--- config.mk ---
export PLATFORM = asap7
export DESIGN_NAME = pre_addr_generator
export DESIGN_NICKNAME = d
export VERILOG_FILES = /design/src/rtl/pre_addr_generator.sv
export SDC_FILE = /design/constraint.sdc
export NUM_CORES = 1
export LEC_CHECK = 0
export BUFFER_PORTS_ARGS = -buffer_cell BUFx4_ASAP7_75t_R
export CAP_MARGIN = 30
export CORE_MARGIN = 1
export CORE_UTILIZATION = 35
export CORNER = TC
export CTS_CLUSTER_DIAMETER = 25
export DETAILED_ROUTE_END_ITERATION = 10
export PLACE_DENSITY = 0.61
export SYNTH_ARGS = -nofsm -noshare
export SYNTH_HDL_FRONTEND = slang
export SYNTH_SLANG_ARGS = --single-unit
--- constraint.sdc ---
# times in ps, capacitances in fF
create_clock -name clk -period 690 [get_ports clk]
set_clock_uncertainty 10 [all_clocks]
set_input_delay 69 -clock clk [delete_from_list [all_inputs] [get_ports clk]]
set_output_delay 69 -clock clk [all_outputs]
set_load 3 [all_outputs]
--- src/rtl/pre_addr_generator.sv ---
// Predecessor-address producer for one Viterbi target state.
// Serially accepts POS_num candidate path scores, tracks the maximum and
// builds a vector with one bit per maximal candidate (ties set several bits).
// It also emits the saturating survivor metric (max + emission score).
//
// Handshake: a candidate is transferred on a rising edge where
// cand_valid && cand_ready. cand_ready is high only in ACCUM, and the
// producer may hold cand_valid low (stall) for any number of cycles.
module pre_addr_generator #(
  parameter int POS_num     = 11,
  parameter int POS_num_bit = 4,
  parameter int p_size      = 32
) (
  input  logic                clk,
  input  logic                rst,
  input  logic                start,
  input  logic [p_size-1:0]   emit_score,
  input  logic                cand_valid,
  input  logic [p_size-1:0]   cand_score,
  output logic                cand_ready,
  output logic                busy,
  output logic                done,
  output logic [POS_num-1:0]  pre_addr_out,
  output logic [p_size-1:0]   best_score,
  output logic [1:0]          dbg_state
);

  typedef enum logic [1:0] {
    IDLE  = 2'd0,
    ACCUM = 2'd1,
    DONE  = 2'd2
  } state_t;

  localparam logic [POS_num_bit-1:0] LAST_IDX = POS_num_bit'(POS_num - 1);
  localparam logic [POS_num-1:0]     BIT0     = POS_num'(1);

  state_t                 state_q, state_d;
  logic [POS_num_bit-1:0] cnt_q, cnt_d;
  logic [p_size-1:0]      max_q, max_d;
  logic [POS_num-1:0]     vec_q, vec_d;
  logic [p_size-1:0]      emit_q, emit_d;
  logic [POS_num-1:0]     pre_addr_q, pre_addr_d;
  logic [p_size-1:0]      best_q, best_d;

  logic [POS_num-1:0]     cand_bit;
  logic [p_size-1:0]      upd_max;
  logic [POS_num-1:0]     upd_vec;
  logic [p_size:0]        sum;
  logic [p_size-1:0]      sat_sum;

  // Candidate update: the first candidate always seeds max and vector,
  // later ones replace on strictly greater and merge on equal.
  always_comb begin
    cand_bit = BIT0 << cnt_q;
    upd_max  = max_q;
    upd_vec  = vec_q;
    if (cnt_q == '0) begin
      upd_max = cand_score;
      upd_vec = cand_bit;
    end else if (cand_score > max_q) begin
      upd_max = cand_score;
      upd_vec = cand_bit;
    end else if (cand_score == max_q) begin
      upd_vec = vec_q | cand_bit;
    end
    // One extra bit catches the carry so the survivor metric saturates.
    sum     = {1'b0, upd_max} + {1'b0, emit_q};
    sat_sum = sum[p_size] ? {p_size{1'b1}} : sum[p_size-1:0];
  end

  // Next-state and next-register logic for the IDLE/ACCUM/DONE controller.
  always_comb begin
    state_d    = state_q;
    cnt_d      = cnt_q;
    max_d      = max_q;
    vec_d      = vec_q;
    emit_d     = emit_q;
    pre_addr_d = pre_addr_q;
    best_d     = best_q;
    unique case (state_q)
      IDLE: begin
        if (start) begin
          state_d = ACCUM;
          emit_d  = emit_score;
          cnt_d   = '0;
          max_d   = '0;
          vec_d   = '0;
        end
      end
      ACCUM: begin
        if (cand_valid) begin
          max_d = upd_max;
          vec_d = upd_vec;
          if (cnt_q == LAST_IDX) begin
            // Final candidate: publish results including its own update.
            state_d    = DONE;
            cnt_d      = '0;
            pre_addr_d = upd_vec;
            best_d     = sat_sum;
          end else begin
            cnt_d = cnt_q + POS_num_bit'(1);
          end
        end
      end
      DONE: begin
        state_d = IDLE;
      end
      default: begin
        state_d = IDLE;
      end
    endcase
  end

  // State and datapath registers; reset clears everything so no partial
  // result is ever presented.
  always_ff @(posedge clk or posedge rst) begin
    if (rst) begin
      state_q    <= IDLE;
      cnt_q      <= '0;
      max_q      <= '0;
      vec_q      <= '0;
      emit_q     <= '0;
      pre_addr_q <= '0;
      best_q     <= '0;
    end else begin
      state_q    <= state_d;
      cnt_q      <= cnt_d;
      max_q      <= max_d;
      vec_q      <= vec_d;
      emit_q     <= emit_d;
      pre_addr_q <= pre_addr_d;
      best_q     <= best_d;
    end
  end

  // Outputs are decoded only from registers.
  assign cand_ready   = (state_q == ACCUM);
  assign busy         = (state_q == ACCUM) || (state_q == DONE);
  assign done         = (state_q == DONE);
  assign pre_addr_out = pre_addr_q;
  assign best_score   = best_q;
  assign dbg_state    = state_q;

endmodule

# --- Word level (Yosys, flattened, before mapping) ---
# Index checks and enable logic that the tools add are counted.
# W data, S select, Z words.
totals:
  wordCells: 47
  out_inout_bits: 48
  regBits: 124
  input_bits: 68
classes:
  mux: 20
  addsub: 2
  n_lt_le_gt_ge: 1
  n_eq_ne: 7
  n_reduce_logical: 8
  bitwise: 1
  shift: 1
ops:
  columns: ["cell", "count"]
  rows:
  - ["$mux W32", 5]
  - ["$pmux W32 S2", 1]
  - ["$mux W11", 5]
  - ["$add A32 B32 Y33", 1]
  - ["$eq A32 B32 Y1", 1]
  - ["$gt A32 B32 Y1", 1]
  - ["$pmux W11 S2", 1]
  - ["$mux W4", 3]
  - ["$or A11 B11 Y11", 1]
  - ["$shl A1 B4 Y11 const A", 1]
  - ["$reduce_and A3 Y1", 3]
  - ["$pmux W4 S2", 1]
  - ["$mux W2", 3]
  - ["$add A4 B1 Y4 const B", 1]
  - ["$eq A4 B4 Y1 const B", 1]
  - ["$logic_not A4 Y1", 1]
  - ["$ne A2 B2 Y1 const B", 2]
  - ["$pmux W2 S2", 1]
  - ["$eq A2 B1 Y1 const B", 1]
  - ["$eq A2 B2 Y1 const B", 1]
  - ["$logic_not A2 Y1", 1]
  - ["$ne A2 B1 Y1 const B", 1]
  - ["$reduce_and A2 Y1", 1]
  - ["$reduce_bool A2 Y1", 1]
  - ["$logic_or A1 B1 Y1", 1]

# --- Logic depth before layout (Yosys ltp) ---
# Gate-level depths: netlist of run 1.
depth:
  ltp_word: 7
  mapped_depth: 22
  ltp_nobuf: 19

# --- Worst setup path before layout of run 1 ---
# Ideal clock, no wire load.
synth_timing:
  path_type: "flip-flop to flip-flop"
  from: "register max_q[11]"
  to: "register best_q[30], in the netlist best_score[30]"
  path_stages_with_launch: 21
  period_less_slack_ps: 691.2
  required_time_ps: 651.5
  setup_ps: 28.5
  setup_slack_ps: -1.2
  arrival_ps: 652.6
  path_buffers: 1
  cell_sequence: "DFFASRHQNx1 > XOR2x2 > OA211x2 > AO221x1 > AO221x1 > AOI22x1 > AO21x2 > BUFx2 > AND3x1 > AO21x1 > FAx1 > NAND2x1 > OA31x2 > AO31x2 > AOI21x1 > OR3x1 > AND2x2 > OA31x2 > OA211x2 > XOR2x2 > AOI22x1"
synth_between:
  elab_chain_len: 5
synth_rtl:
  columns: ["item", "line_no", "source"]
  rows:
  - ["from (decl)", "39", "logic [p_size-1:0] max_q, max_d;"]
  - ["from (signal assigned)", "128", "max_q <= max_d;"]
  - ["$gt A32 B32 Y1", "60", "end else if (cand_score > max_q) begin"]
  - ["$mux W32 (*)", "60", null]
  - ["$mux W32 (*)", "57", "if (cnt_q == '0) begin"]
  - ["$add A32 B32 Y33 (*)", "67", "sum = {1'b0, upd_max} + {1'b0, emit_q};"]
  - ["$mux W32 (*)", "68", "sat_sum = sum[p_size] ? {p_size{1'b1}} : sum[p_size-1:0];"]
  - ["to (signal assigned)", "132", "best_q <= best_d;"]
  - ["to (decl)", "43", "logic [p_size-1:0] best_q, best_d;"]
# Mark *: on every way between the ends. The rest lies on a longest branch, timed or not.
# A chain may end at the register's enable or synchronous reset.

# --- Worst setup path after layout of run 1 ---
layout_timing:
  from: "register max_q[23]"
  to: "register best_q[5], in the netlist best_score[5]"
# The elaborated chain is that of the path after synthesis.

==> flow_metrics.tcl, run 1 <==
set metrics [dict create \
    status "finished clean" \
    ys.warnings.count 1 \
    crit_chain "XOR2x2 > AND4x1 > AND3x1 > AND3x4 > AOI22x1 > BUFx6f > AND3x1 > OR3x1 > FAx1 > INVx1 > OR3x1 > AO31x2 > AOI21x1 > OR3x1 > AOI211x1 > OR4x1 > NAND2x1 > BUFx6f > AOI22x1" \
    track_usage_pct 9.30 \
    period_minus_slack_ps 672 \
    fp-row-count 76 \
    power_frac_seq_pct 19.5 \
    swShare_pct 43.9 \
    die_w_um 22.8 \
    critPathArrivalTime_ps 743 \
    report.final.slew_viol_count 0 \
    setup_viol 0 \
    cts.clk_slew.worst_paths_ps 17 \
    grt_pass1_vias 10900 \
    vdd_drop_max_uv 4100 \
    coreArea_um2 426 \
    cp_slowest_stage_delay_ps 70 \
    fill_cells 2183 \
    io_pins 116 \
    intPower_mw 1.31 \
    synthToLayoutAreaGrowth_pct 19.9 \
    final_util_pct 42.6 \
    p_per_area_nw_per_um2 12900 \
    drtPass1Iterations 4 \
    cp-start-kind "register" \
    globalplace.congestion 0.613 \
    hold_violations 0 \
    syn_area_um2 151 \
    tritoncts "built" \
    synth_seq_cells 124 \
    clockBufferDepth 2 \
    fmax_mhz 1490 \
    critPathMostFrequentCell "OR3x1" \
    layout-drive-gt1-share_pct 40.7 \
    synth_cell_types 48 \
    hpwlAfterDp_um 2960 \
    final_cell_mix "DFFASRHQNx1 (124), TIEHIx1 (124), INVx1 (122)" \
    cp_max_fo 20 \
    ys_seq_area_share_pct 31.1 \
    synthFlopType "DFFASRHQNx1" \
    synthArstFlopShare_pct 100 \
    synth_cells 1159 \
    numCtsBuffers 17 \
    drt_iter0_drc 332 \
    wl_per_cell_um 2.46 \
    dpl_cell_area_um2 172 \
    p_switching_mw 1.03 \
    vias 12200 \
    drc 0 \
    maxSlewHeadroom_pct 24.5 \
    grt_start_max_net_pins 72 \
    grt_overflow 0 \
    cts-root-buf "BUFx4" \
    worst_hold_slack_ps 9.73 \
    antenna_left 0 \
    p_leak_nw 137 \
    die-area_um2 519 \
    fin_nets 1509 \
    pwr-share-clk_pct 10.0 \
    cts_sinks 124 \
    critPathKind "reg -> reg" \
    vias_per_cell 7.63 \
    antenna_cells 0 \
    finalCritPeriodShare_pct 97.3 \
    wl_um 3950 \
    end_kind "register" \
    start_util_pct 35.5 \
    cp.required_ps 761 \
    die_h_um 22.8 \
    avgSynthCellArea_um2 0.130 \
    tightest_slew_ps 242 \
    final_area_um2 181 \
    portBuffers 115 \
    slowest_stage "DFFASRHQNx1" \
    cts_max_level 4 \
    max_cap_viol_count 0 \
    combPwrFrac_pct 70.5 \
    hp-class "in -> reg" \
    insertion_delay_ps 95 \
    grt_pass1_wl_um 5940 \
]
-- power by group through the flow --
stage	Combinational (mW)	Sequential, mW	Clock, mW
global route	1.71	0.463	0.246
global placement	1.63	0.460	0
finish	1.65	0.455	0.234
CTS	1.64	0.456	0.240
floorplan	1.38	0.431	0
detailed placement	1.63	0.460	0
-- flip-flops by register name, summed over array words and instances, names as in the netlist --
name	flops
best_score	32
emit_q	32
max_q	32
pre_addr_out	11
vec_q	11
cnt_q	4
dbg_state	2
-- final timing paths --
check / from / endpoint / slack, ps / cells after the start
worst max-delay path: max_q[23]$_DFFE_PP0P_ / best_score[5]$_DFFE_PP0P_ / 18 / 19
worst min register to register: vec_q[0]$_DFFE_PP0P_ / vec_q[0]$_DFFE_PP0P_ / 46 / 1
min in group asynchronous: rst / best_score[30]$_DFFE_PP0P_ / 16 / 3
worst max register to register: max_q[23]$_DFFE_PP0P_ / best_score[5]$_DFFE_PP0P_ / 18 / 19
worst min-delay path: cand_valid / dbg_state[0]$_DFFE_PP0P_ / 10 / 3
max in group asynchronous: rst / best_score[10]$_DFFE_PP0P_ / 516 / 4
-- synthesized netlist by cell type (37+ instances only) --
cell type    count  area (um2)
AND2x2          54        4.72
AND3x1          44        3.85
AO21x1          74        6.47
AO32x1          37        4.32
AOI22x1         37        5.39
BUFx2           60        4.37
DFFASRHQNx1    124        47.0
INVx1          123        5.38
NAND2x1         91        7.96
OA21x2         103        10.5
OR2x2           45        3.94
OR3x1           59        5.16
-- metrics by stage --
stage	setup TNS [ps]	power [mW]	setup slack, ps	std cells
after global placement	0	2.09	6.08	1526
after CTS	0	2.33	16.0	1599
final	0	2.34	18.4	1605
after floorplan	0	1.82	5.83	1282
after detailed placement	0	2.09	3.49	1526
after global routing	-10.6	2.42	-1.89	1605
-- timing repair --
action	in CTS	in global routing
endpoints found under the hold margin	41	3
hold buffers	41	2
setup buffers	0	4
endpoints found under the setup margin	0	21
gates resized for setup	0	0
-- kinds of logic after synthesis --
group                    after synthesis  share of synthesized area (%)
AO/OA/AOI/OAI                        386                           30.6
other                                  1                         0.0289
adder cells (fa/ha/maj)               25                           2.22
buffers and inverters                197                           7.36
XOR/XNOR                              63                           6.73
flip-flops                           124                           31.1
AND/OR/NAND/NOR                      363                           21.9
-- area by class of cell --
cell class	instances	area [um2]	share of cell area, %
multi-input cells	837	92.9	51.3
clock buffers	20	3.98	2.20
clock inverters	12	1.66	0.917
repair buffers	213	20.3	11.2
flip-flops and latches	124	47.0	25.9
tie cells	124	5.42	2.99
well taps	152	4.43	2.45
inverters	123	5.41	2.99
-- metal layers --
metal	part of all wire, %	GRT usage, %	routed length, um
M2	40	22.1	1580
M6	0	0	0
M3	49	18.2	1920
M5	2.5	2.44	99
M7	0	0	0
M4	9.0	2.70	354
-- critical path, delay by kind of cell, from the launching register on --
family	cells	cell delay, ps
simple gates	9	310
compound gates	5	92
buf+inv	3	81
flops	1	70
fa+ha+maj	1	41
xor+xnor	1	41
Note: power is estimated with default switching activity, not from simulation.
==> inputs of run 2 (changes only) <==
CELL_PAD_IN_SITES_DETAIL_PLACEMENT = 1   (was default)
CELL_PAD_IN_SITES_GLOBAL_PLACEMENT = 2   (was default)
PLACE_DENSITY = 0.82   (was 0.61)
==> run 2 against run 1 <==
Design area is 0.29% higher; via count is 0.76% higher; critical path type unchanged; power is 0.89% higher; die area stayed put; global-route usage is 0.69 points higher; hold slack better by 3.4 ps; setup slack better by 0.28 ps; fmax hardly changed; sequential power is 0.9% higher; sequential cell count stayed put; combinational power hardly changed.
==> flow_metrics.tcl, run 2 (same netlist as run 1, synthesis figures left out) <==
set metrics [dict create \
    status "finished clean" \
    r2r_start "max_q[23]$_DFFE_PP0P_" \
    drc 0 \
    track_usage_pct 9.99 \
    drt_iter0_drc 313 \
    fp-row-count 76 \
    finalCritPeriodShare_pct 97.3 \
    rsz0062_at_grt "no" \
    min_from "cand_valid" \
    final_cell_mix "DFFASRHQNx1 (124), TIEHIx1 (124), INVx1 (122)" \
    final_area_um2 182 \
    coreArea_um2 426 \
    io_pins 116 \
    cp.required_ps 758 \
    layout-drive-gt1-share_pct 40.8 \
    reg2reg_slack_ps 19 \
    vias_per_cell 7.68 \
    numCtsBuffers 17 \
    antenna_cells 0 \
    start_util_pct 35.5 \
    die_w_um 22.8 \
    die-area_um2 519 \
    critPathArrivalTime_ps 739 \
    gr-max-usage-layer "M2" \
    die_h_um 22.8 \
    hpwlAfterDp_um 3200 \
    report.final.slew_viol_count 0 \
    use_m4_pct 3.05 \
    globalplace.congestion 0.587 \
    grtUsagem3_pct 19.8 \
    finalPower_mw 2.36 \
    critPathKind "reg -> reg" \
    p_leak_nw 138 \
    fin_nets 1509 \
    startpoint "max_q[23]$_DFFE_PP0P_" \
    grt_pass1_wl_um 6380 \
    grt_pass1_vias 11500 \
    wl_per_cell_um 2.64 \
    r2r.worst_path.cells 19 \
    cts-root-buf "BUFx4" \
    antenna_left 0 \
    cts_sinks 124 \
    drtPass1Iterations 4 \
    worstHoldEndpoint "vec_q[1]$_DFFE_PP0P_" \
    insertion_delay_ps 92 \
    grtUsagem2_pct 23.7 \
    cts_max_level 4 \
    end_kind "register" \
    vdd_drop_max_uv 3310 \
    period_minus_slack_ps 671 \
    synthToLayoutAreaGrowth_pct 20.2 \
    cp-start-kind "register" \
    vias 12300 \
    dpl_cell_area_um2 172 \
    grt_overflow 0 \
    max_cap_viol_count 0 \
    hp-class "in -> reg" \
    maxSlewHeadroom_pct 30.6 \
    clockBufferDepth 2 \
    timing.setup.tns_ps 0 \
    cts.clk_slew.worst_paths_ps 18 \
    tritoncts "built" \
    wl_um 4240 \
    hold_violations 0 \
    fmax_mhz 1490 \
    rr_endpoint "best_score[10]$_DFFE_PP0P_" \
    tightest_slew_ps 222 \
    cp_max_fo 20 \
    portBuffers 115 \
    grt_start_max_net_pins 74 \
    setup_viol 0 \
    p_per_area_nw_per_um2 13000 \
    holdPathStages 2 \
]
==> run 2: cell count changes in the layout (fill, tap and decap cells not counted), sizes merged <==
cell,change
CKINVDC,+2
BUF,+1
INV,-3
==> run 2: timing repair <==
action	CTS	global route
resized for setup	0	2
setup endpoints to repair	0	23
hold buffers	42	1
endpoints found under the hold margin	42	5
setup buffers	0	3
==> run 2: routing by layer <==
| metal | wire length [um] | up-vias |
|---|---|---|
| M1 | - | 4560 |
| M2 | 1730 | 7062 |
| M3 | 2060 | 622 |
| M4 | 347 | 89 |
| M5 | 97 | 0 |
| M6 | 0 | 0 |
| M7 | 0 | - |
==> run 2: how the worst max path moves through the flow <==
| stage | endpoint | slack [ps] | cells past startpoint |
|---|---|---|---|
| floorplan | best_score[30]$_DFFE_PP0P_ | 6 | 20 |
| global placement | best_score[7]$_DFFE_PP0P_ | 8 | 20 |
| detailed placement | best_score[10]$_DFFE_PP0P_ | 1 | 20 |
| CTS | best_score[10]$_DFFE_PP0P_ | 14 | 19 |
| global route | best_score[10]$_DFFE_PP0P_ | 4 | 19 |
| finish | best_score[10]$_DFFE_PP0P_ | 19 | 19 |
==> run 2: cell type report <==
class,count,area (um2)
flip-flops and latches,124,47.0
well taps,152,4.43
fillers,2726,244
multi-input cells,837,93.0
clock buffers,21,4.02
repair buffers,213,20.4
tie cells,124,5.42
inverters,123,5.41
clock inverters,11,2.03
==> run 2: where the power goes <==
group | internal [mW] | leakage (nW) | switching (mW)
sequential | 0.346 | 22.2 | 0.113
clock | 0.130 | 7.45 | 0.106
combinational | 0.838 | 108 | 0.825
==> run 2: through the flow <==
step                      worst slack (ps)  util (%)  hold WS, ps  cells
after floorplan                       5.83         -         44.9   1282
after detailed placement              1.09      40.5         47.4   1527
after CTS                             14.2      42.6         2.83   1601
after global routing                  3.52      42.7         3.20   1605
final                                 18.7      42.7         13.2   1605
after global placement                8.27      40.5         46.9   1527
==> run 2: critical path, cell delays in order (launching register included) <==
cell and delay, ps:
DFFASRHQNx1 71, XOR2x2 41, AND4x1 46, AND3x1 44
AND3x4 34, AOI22x1 15, AO21x2 37, AND3x1 22
AO21x1 30, FAx1 40, INVx1 15, OR3x1 31
AO31x2 23, AOI21x1 14, OR3x1 26, AOI211x1 22
OR4x1 50, NAND2x2 24, BUFx10 34, AOI22x1 17
==> inputs of run 3 (changes only) <==
GPL_TIMING_DRIVEN = 0   (was default)
==> run 3 against run 2 <==
Clock power barely moved; register-to-register slack got worse by 11 ps; first-iteration DRC count up 13%; fmax decreased by 1.6%; design area increased by 3.4%; sequential power decreased by 7.6%; utilization rose by 1.4 points; die area unchanged; critical endpoint is now best_score[9]$_DFFE_PP0P_.
==> flow_metrics.tcl, run 3 (same netlist as run 1, synthesis figures left out) <==
set metrics [dict create \
    crit_chain "XOR2x2 > AND4x1 > NAND2x1 > OR4x1 > BUFx2 > AND3x1 > OA21x2 > OR3x1 > FAx1 > INVx1 > OR3x1 > AO31x2 > AOI21x1 > OR3x2 > AOI211x1 > OR4x1 > NAND2x1 > BUFx6f > BUFx6f > AOI22x1" \
    pre_cts_ws_ps -94.0 \
    p_leak_nw 147 \
    antenna_left 0 \
    critPathKind "reg -> reg" \
    hp-class "in -> reg" \
    p_per_area_nw_per_um2 13000 \
    drc 0 \
    io_pins 116 \
    die_w_um 22.8 \
    finalCritPeriodShare_pct 98.8 \
    grt_pass1_wl_um 6730 \
    cts-root-buf "BUFx4" \
    synthToLayoutAreaGrowth_pct 24.3 \
    final_cell_mix "DFFASRHQNx1 (124), TIEHIx1 (124), INVx1 (122)" \
    start_util_pct 35.5 \
    vias 13000 \
    report.final.slew_viol_count 0 \
    setup_viol 0 \
    wl_um 4600 \
    finalWorstSetupSlack_ps 8.07 \
    antenna_cells 0 \
    vias_per_cell 7.73 \
    slowest_stage "DFFASRHQNx1" \
    period_minus_slack_ps 682 \
    coreArea_um2 426 \
    cts.clk_slew.worst_paths_ps 16 \
    grt_pass1_vias 11800 \
    drtPass1Iterations 4 \
    layout-drive-gt1-share_pct 44.3 \
    reg2reg_slack_ps 8 \
    final_area_um2 188 \
    grt_start_max_net_pins 57 \
    rsz0062_at_grt "yes" \
    cts_max_level 4 \
    hpwlAfterDp_um 3500 \
    wl_per_cell_um 2.74 \
    die_h_um 22.8 \
    fp-row-count 76 \
    die-area_um2 519 \
    cp-start-kind "register" \
    tritoncts "built" \
    critPathArrivalTime_ps 753 \
    hold_violations 0 \
    drt_iter0_drc 354 \
    insertion_delay_ps 93 \
    cts_sinks 124 \
    final_util_pct 44.1 \
    fin_nets 1583 \
    track_usage_pct 10.8 \
    end_kind "register" \
    cp.required_ps 761 \
    finalPower_mw 2.44 \
    tightest_slew_ps 118 \
    maxSlewHeadroom_pct 63.2 \
    cp_slowest_stage_delay_ps 78 \
    max_cap_viol_count 0 \
    worst_hold_slack_ps 13.1 \
    clockBufferDepth 2 \
    cp_max_fo 10 \
    vdd_drop_max_uv 3440 \
    globalplace.congestion 0.614 \
    status "finished clean" \
    portBuffers 115 \
    numCtsBuffers 17 \
    grt_overflow 0 \
    dpl_cell_area_um2 174 \
    fmax_mhz 1470 \
]
run 3: changes by cell type in the layout (fill, tap and decap cells not counted), moves of 3 or more:
cell | previous run | this run
AND4x1 | 14 | 11
AND4x2 | 0 | 3
BUFx3 | 44 | 60
BUFx2 | 44 | 100
run 3: per-layer routing:
layer	GRT usage [%]	vias up	routed length [um]
M7	0	-	0
M6	0	0	0
M5	2.74	2	123
M4	2.90	109	399
M3	21.4	790	2220
M2	25.4	7366	1850
M1	-	4709	-
run 3: area by class of cell:
cell class | instances | area [um2]
Sequential cell | 124 | 47.0
Clock buffer | 21 | 4.16
Multi-Input combinational cell | 837 | 93.6
Fill cell | 2775 | 238
Timing Repair Buffer | 213 | 20.4
Tie cell | 124 | 5.42
Inverter | 123 | 5.42
Tap cell | 152 | 4.43
Buffer | 74 | 6.15
Clock inverter | 10 | 1.17
run 3: worst paths after layout:
check | from | endpoint | depth (start not counted)
setup / recovery | max_q[1]$_DFFE_PP0P_ | best_score[9]$_DFFE_PP0P_ | 20
hold reg to reg | best_score[16]$_DFFE_PP0P_ | best_score[16]$_DFFE_PP0P_ | 1
max in group asynchronous | rst | best_score[10]$_DFFE_PP0P_ | 5
min in group asynchronous | rst | emit_q[31]$_DFFE_PP0P_ | 4
setup reg to reg | max_q[1]$_DFFE_PP0P_ | best_score[9]$_DFFE_PP0P_ | 20
hold / removal | emit_score[27] | emit_q[27]$_DFFE_PP0P_ | 3
run 3: power by group:
group          total [mW]  switching [mW]  internal, mW
Combinational        1.78           0.893         0.885
Clock               0.233           0.101         0.132
Sequential          0.424          0.0788         0.346
run 3: through the flow:
stage,std cells,TNS (ps)
6_report,1678,0
5_1_grt,1678,-78.2
4_1_cts,1662,0
3_5_place_dp,1551,-2516
3_3_place_gp,1549,-2538
2_1_floorplan,1282,0
run 3: worst max-delay path: cells and delay by family, from the launching register on:
| family | cells | cell delay (ps) |
|---|---|---|
| AND/OR/NAND/NOR | 9 | 284 |
| adder cells (fa/ha/maj) | 1 | 44 |
| AO/OA/AOI/OAI | 5 | 99 |
| buffers and inverters | 4 | 98 |
| flip-flops | 1 | 78 |
| XOR/XNOR | 1 | 42 |
run 3: what timing repair did:
action	CTS	global route
resized for setup	13	14
endpoints found under the hold margin	70	4
endpoints found under the setup margin	31	29
setup buffers	37	15
hold buffers	43	1
pin swaps	15	24
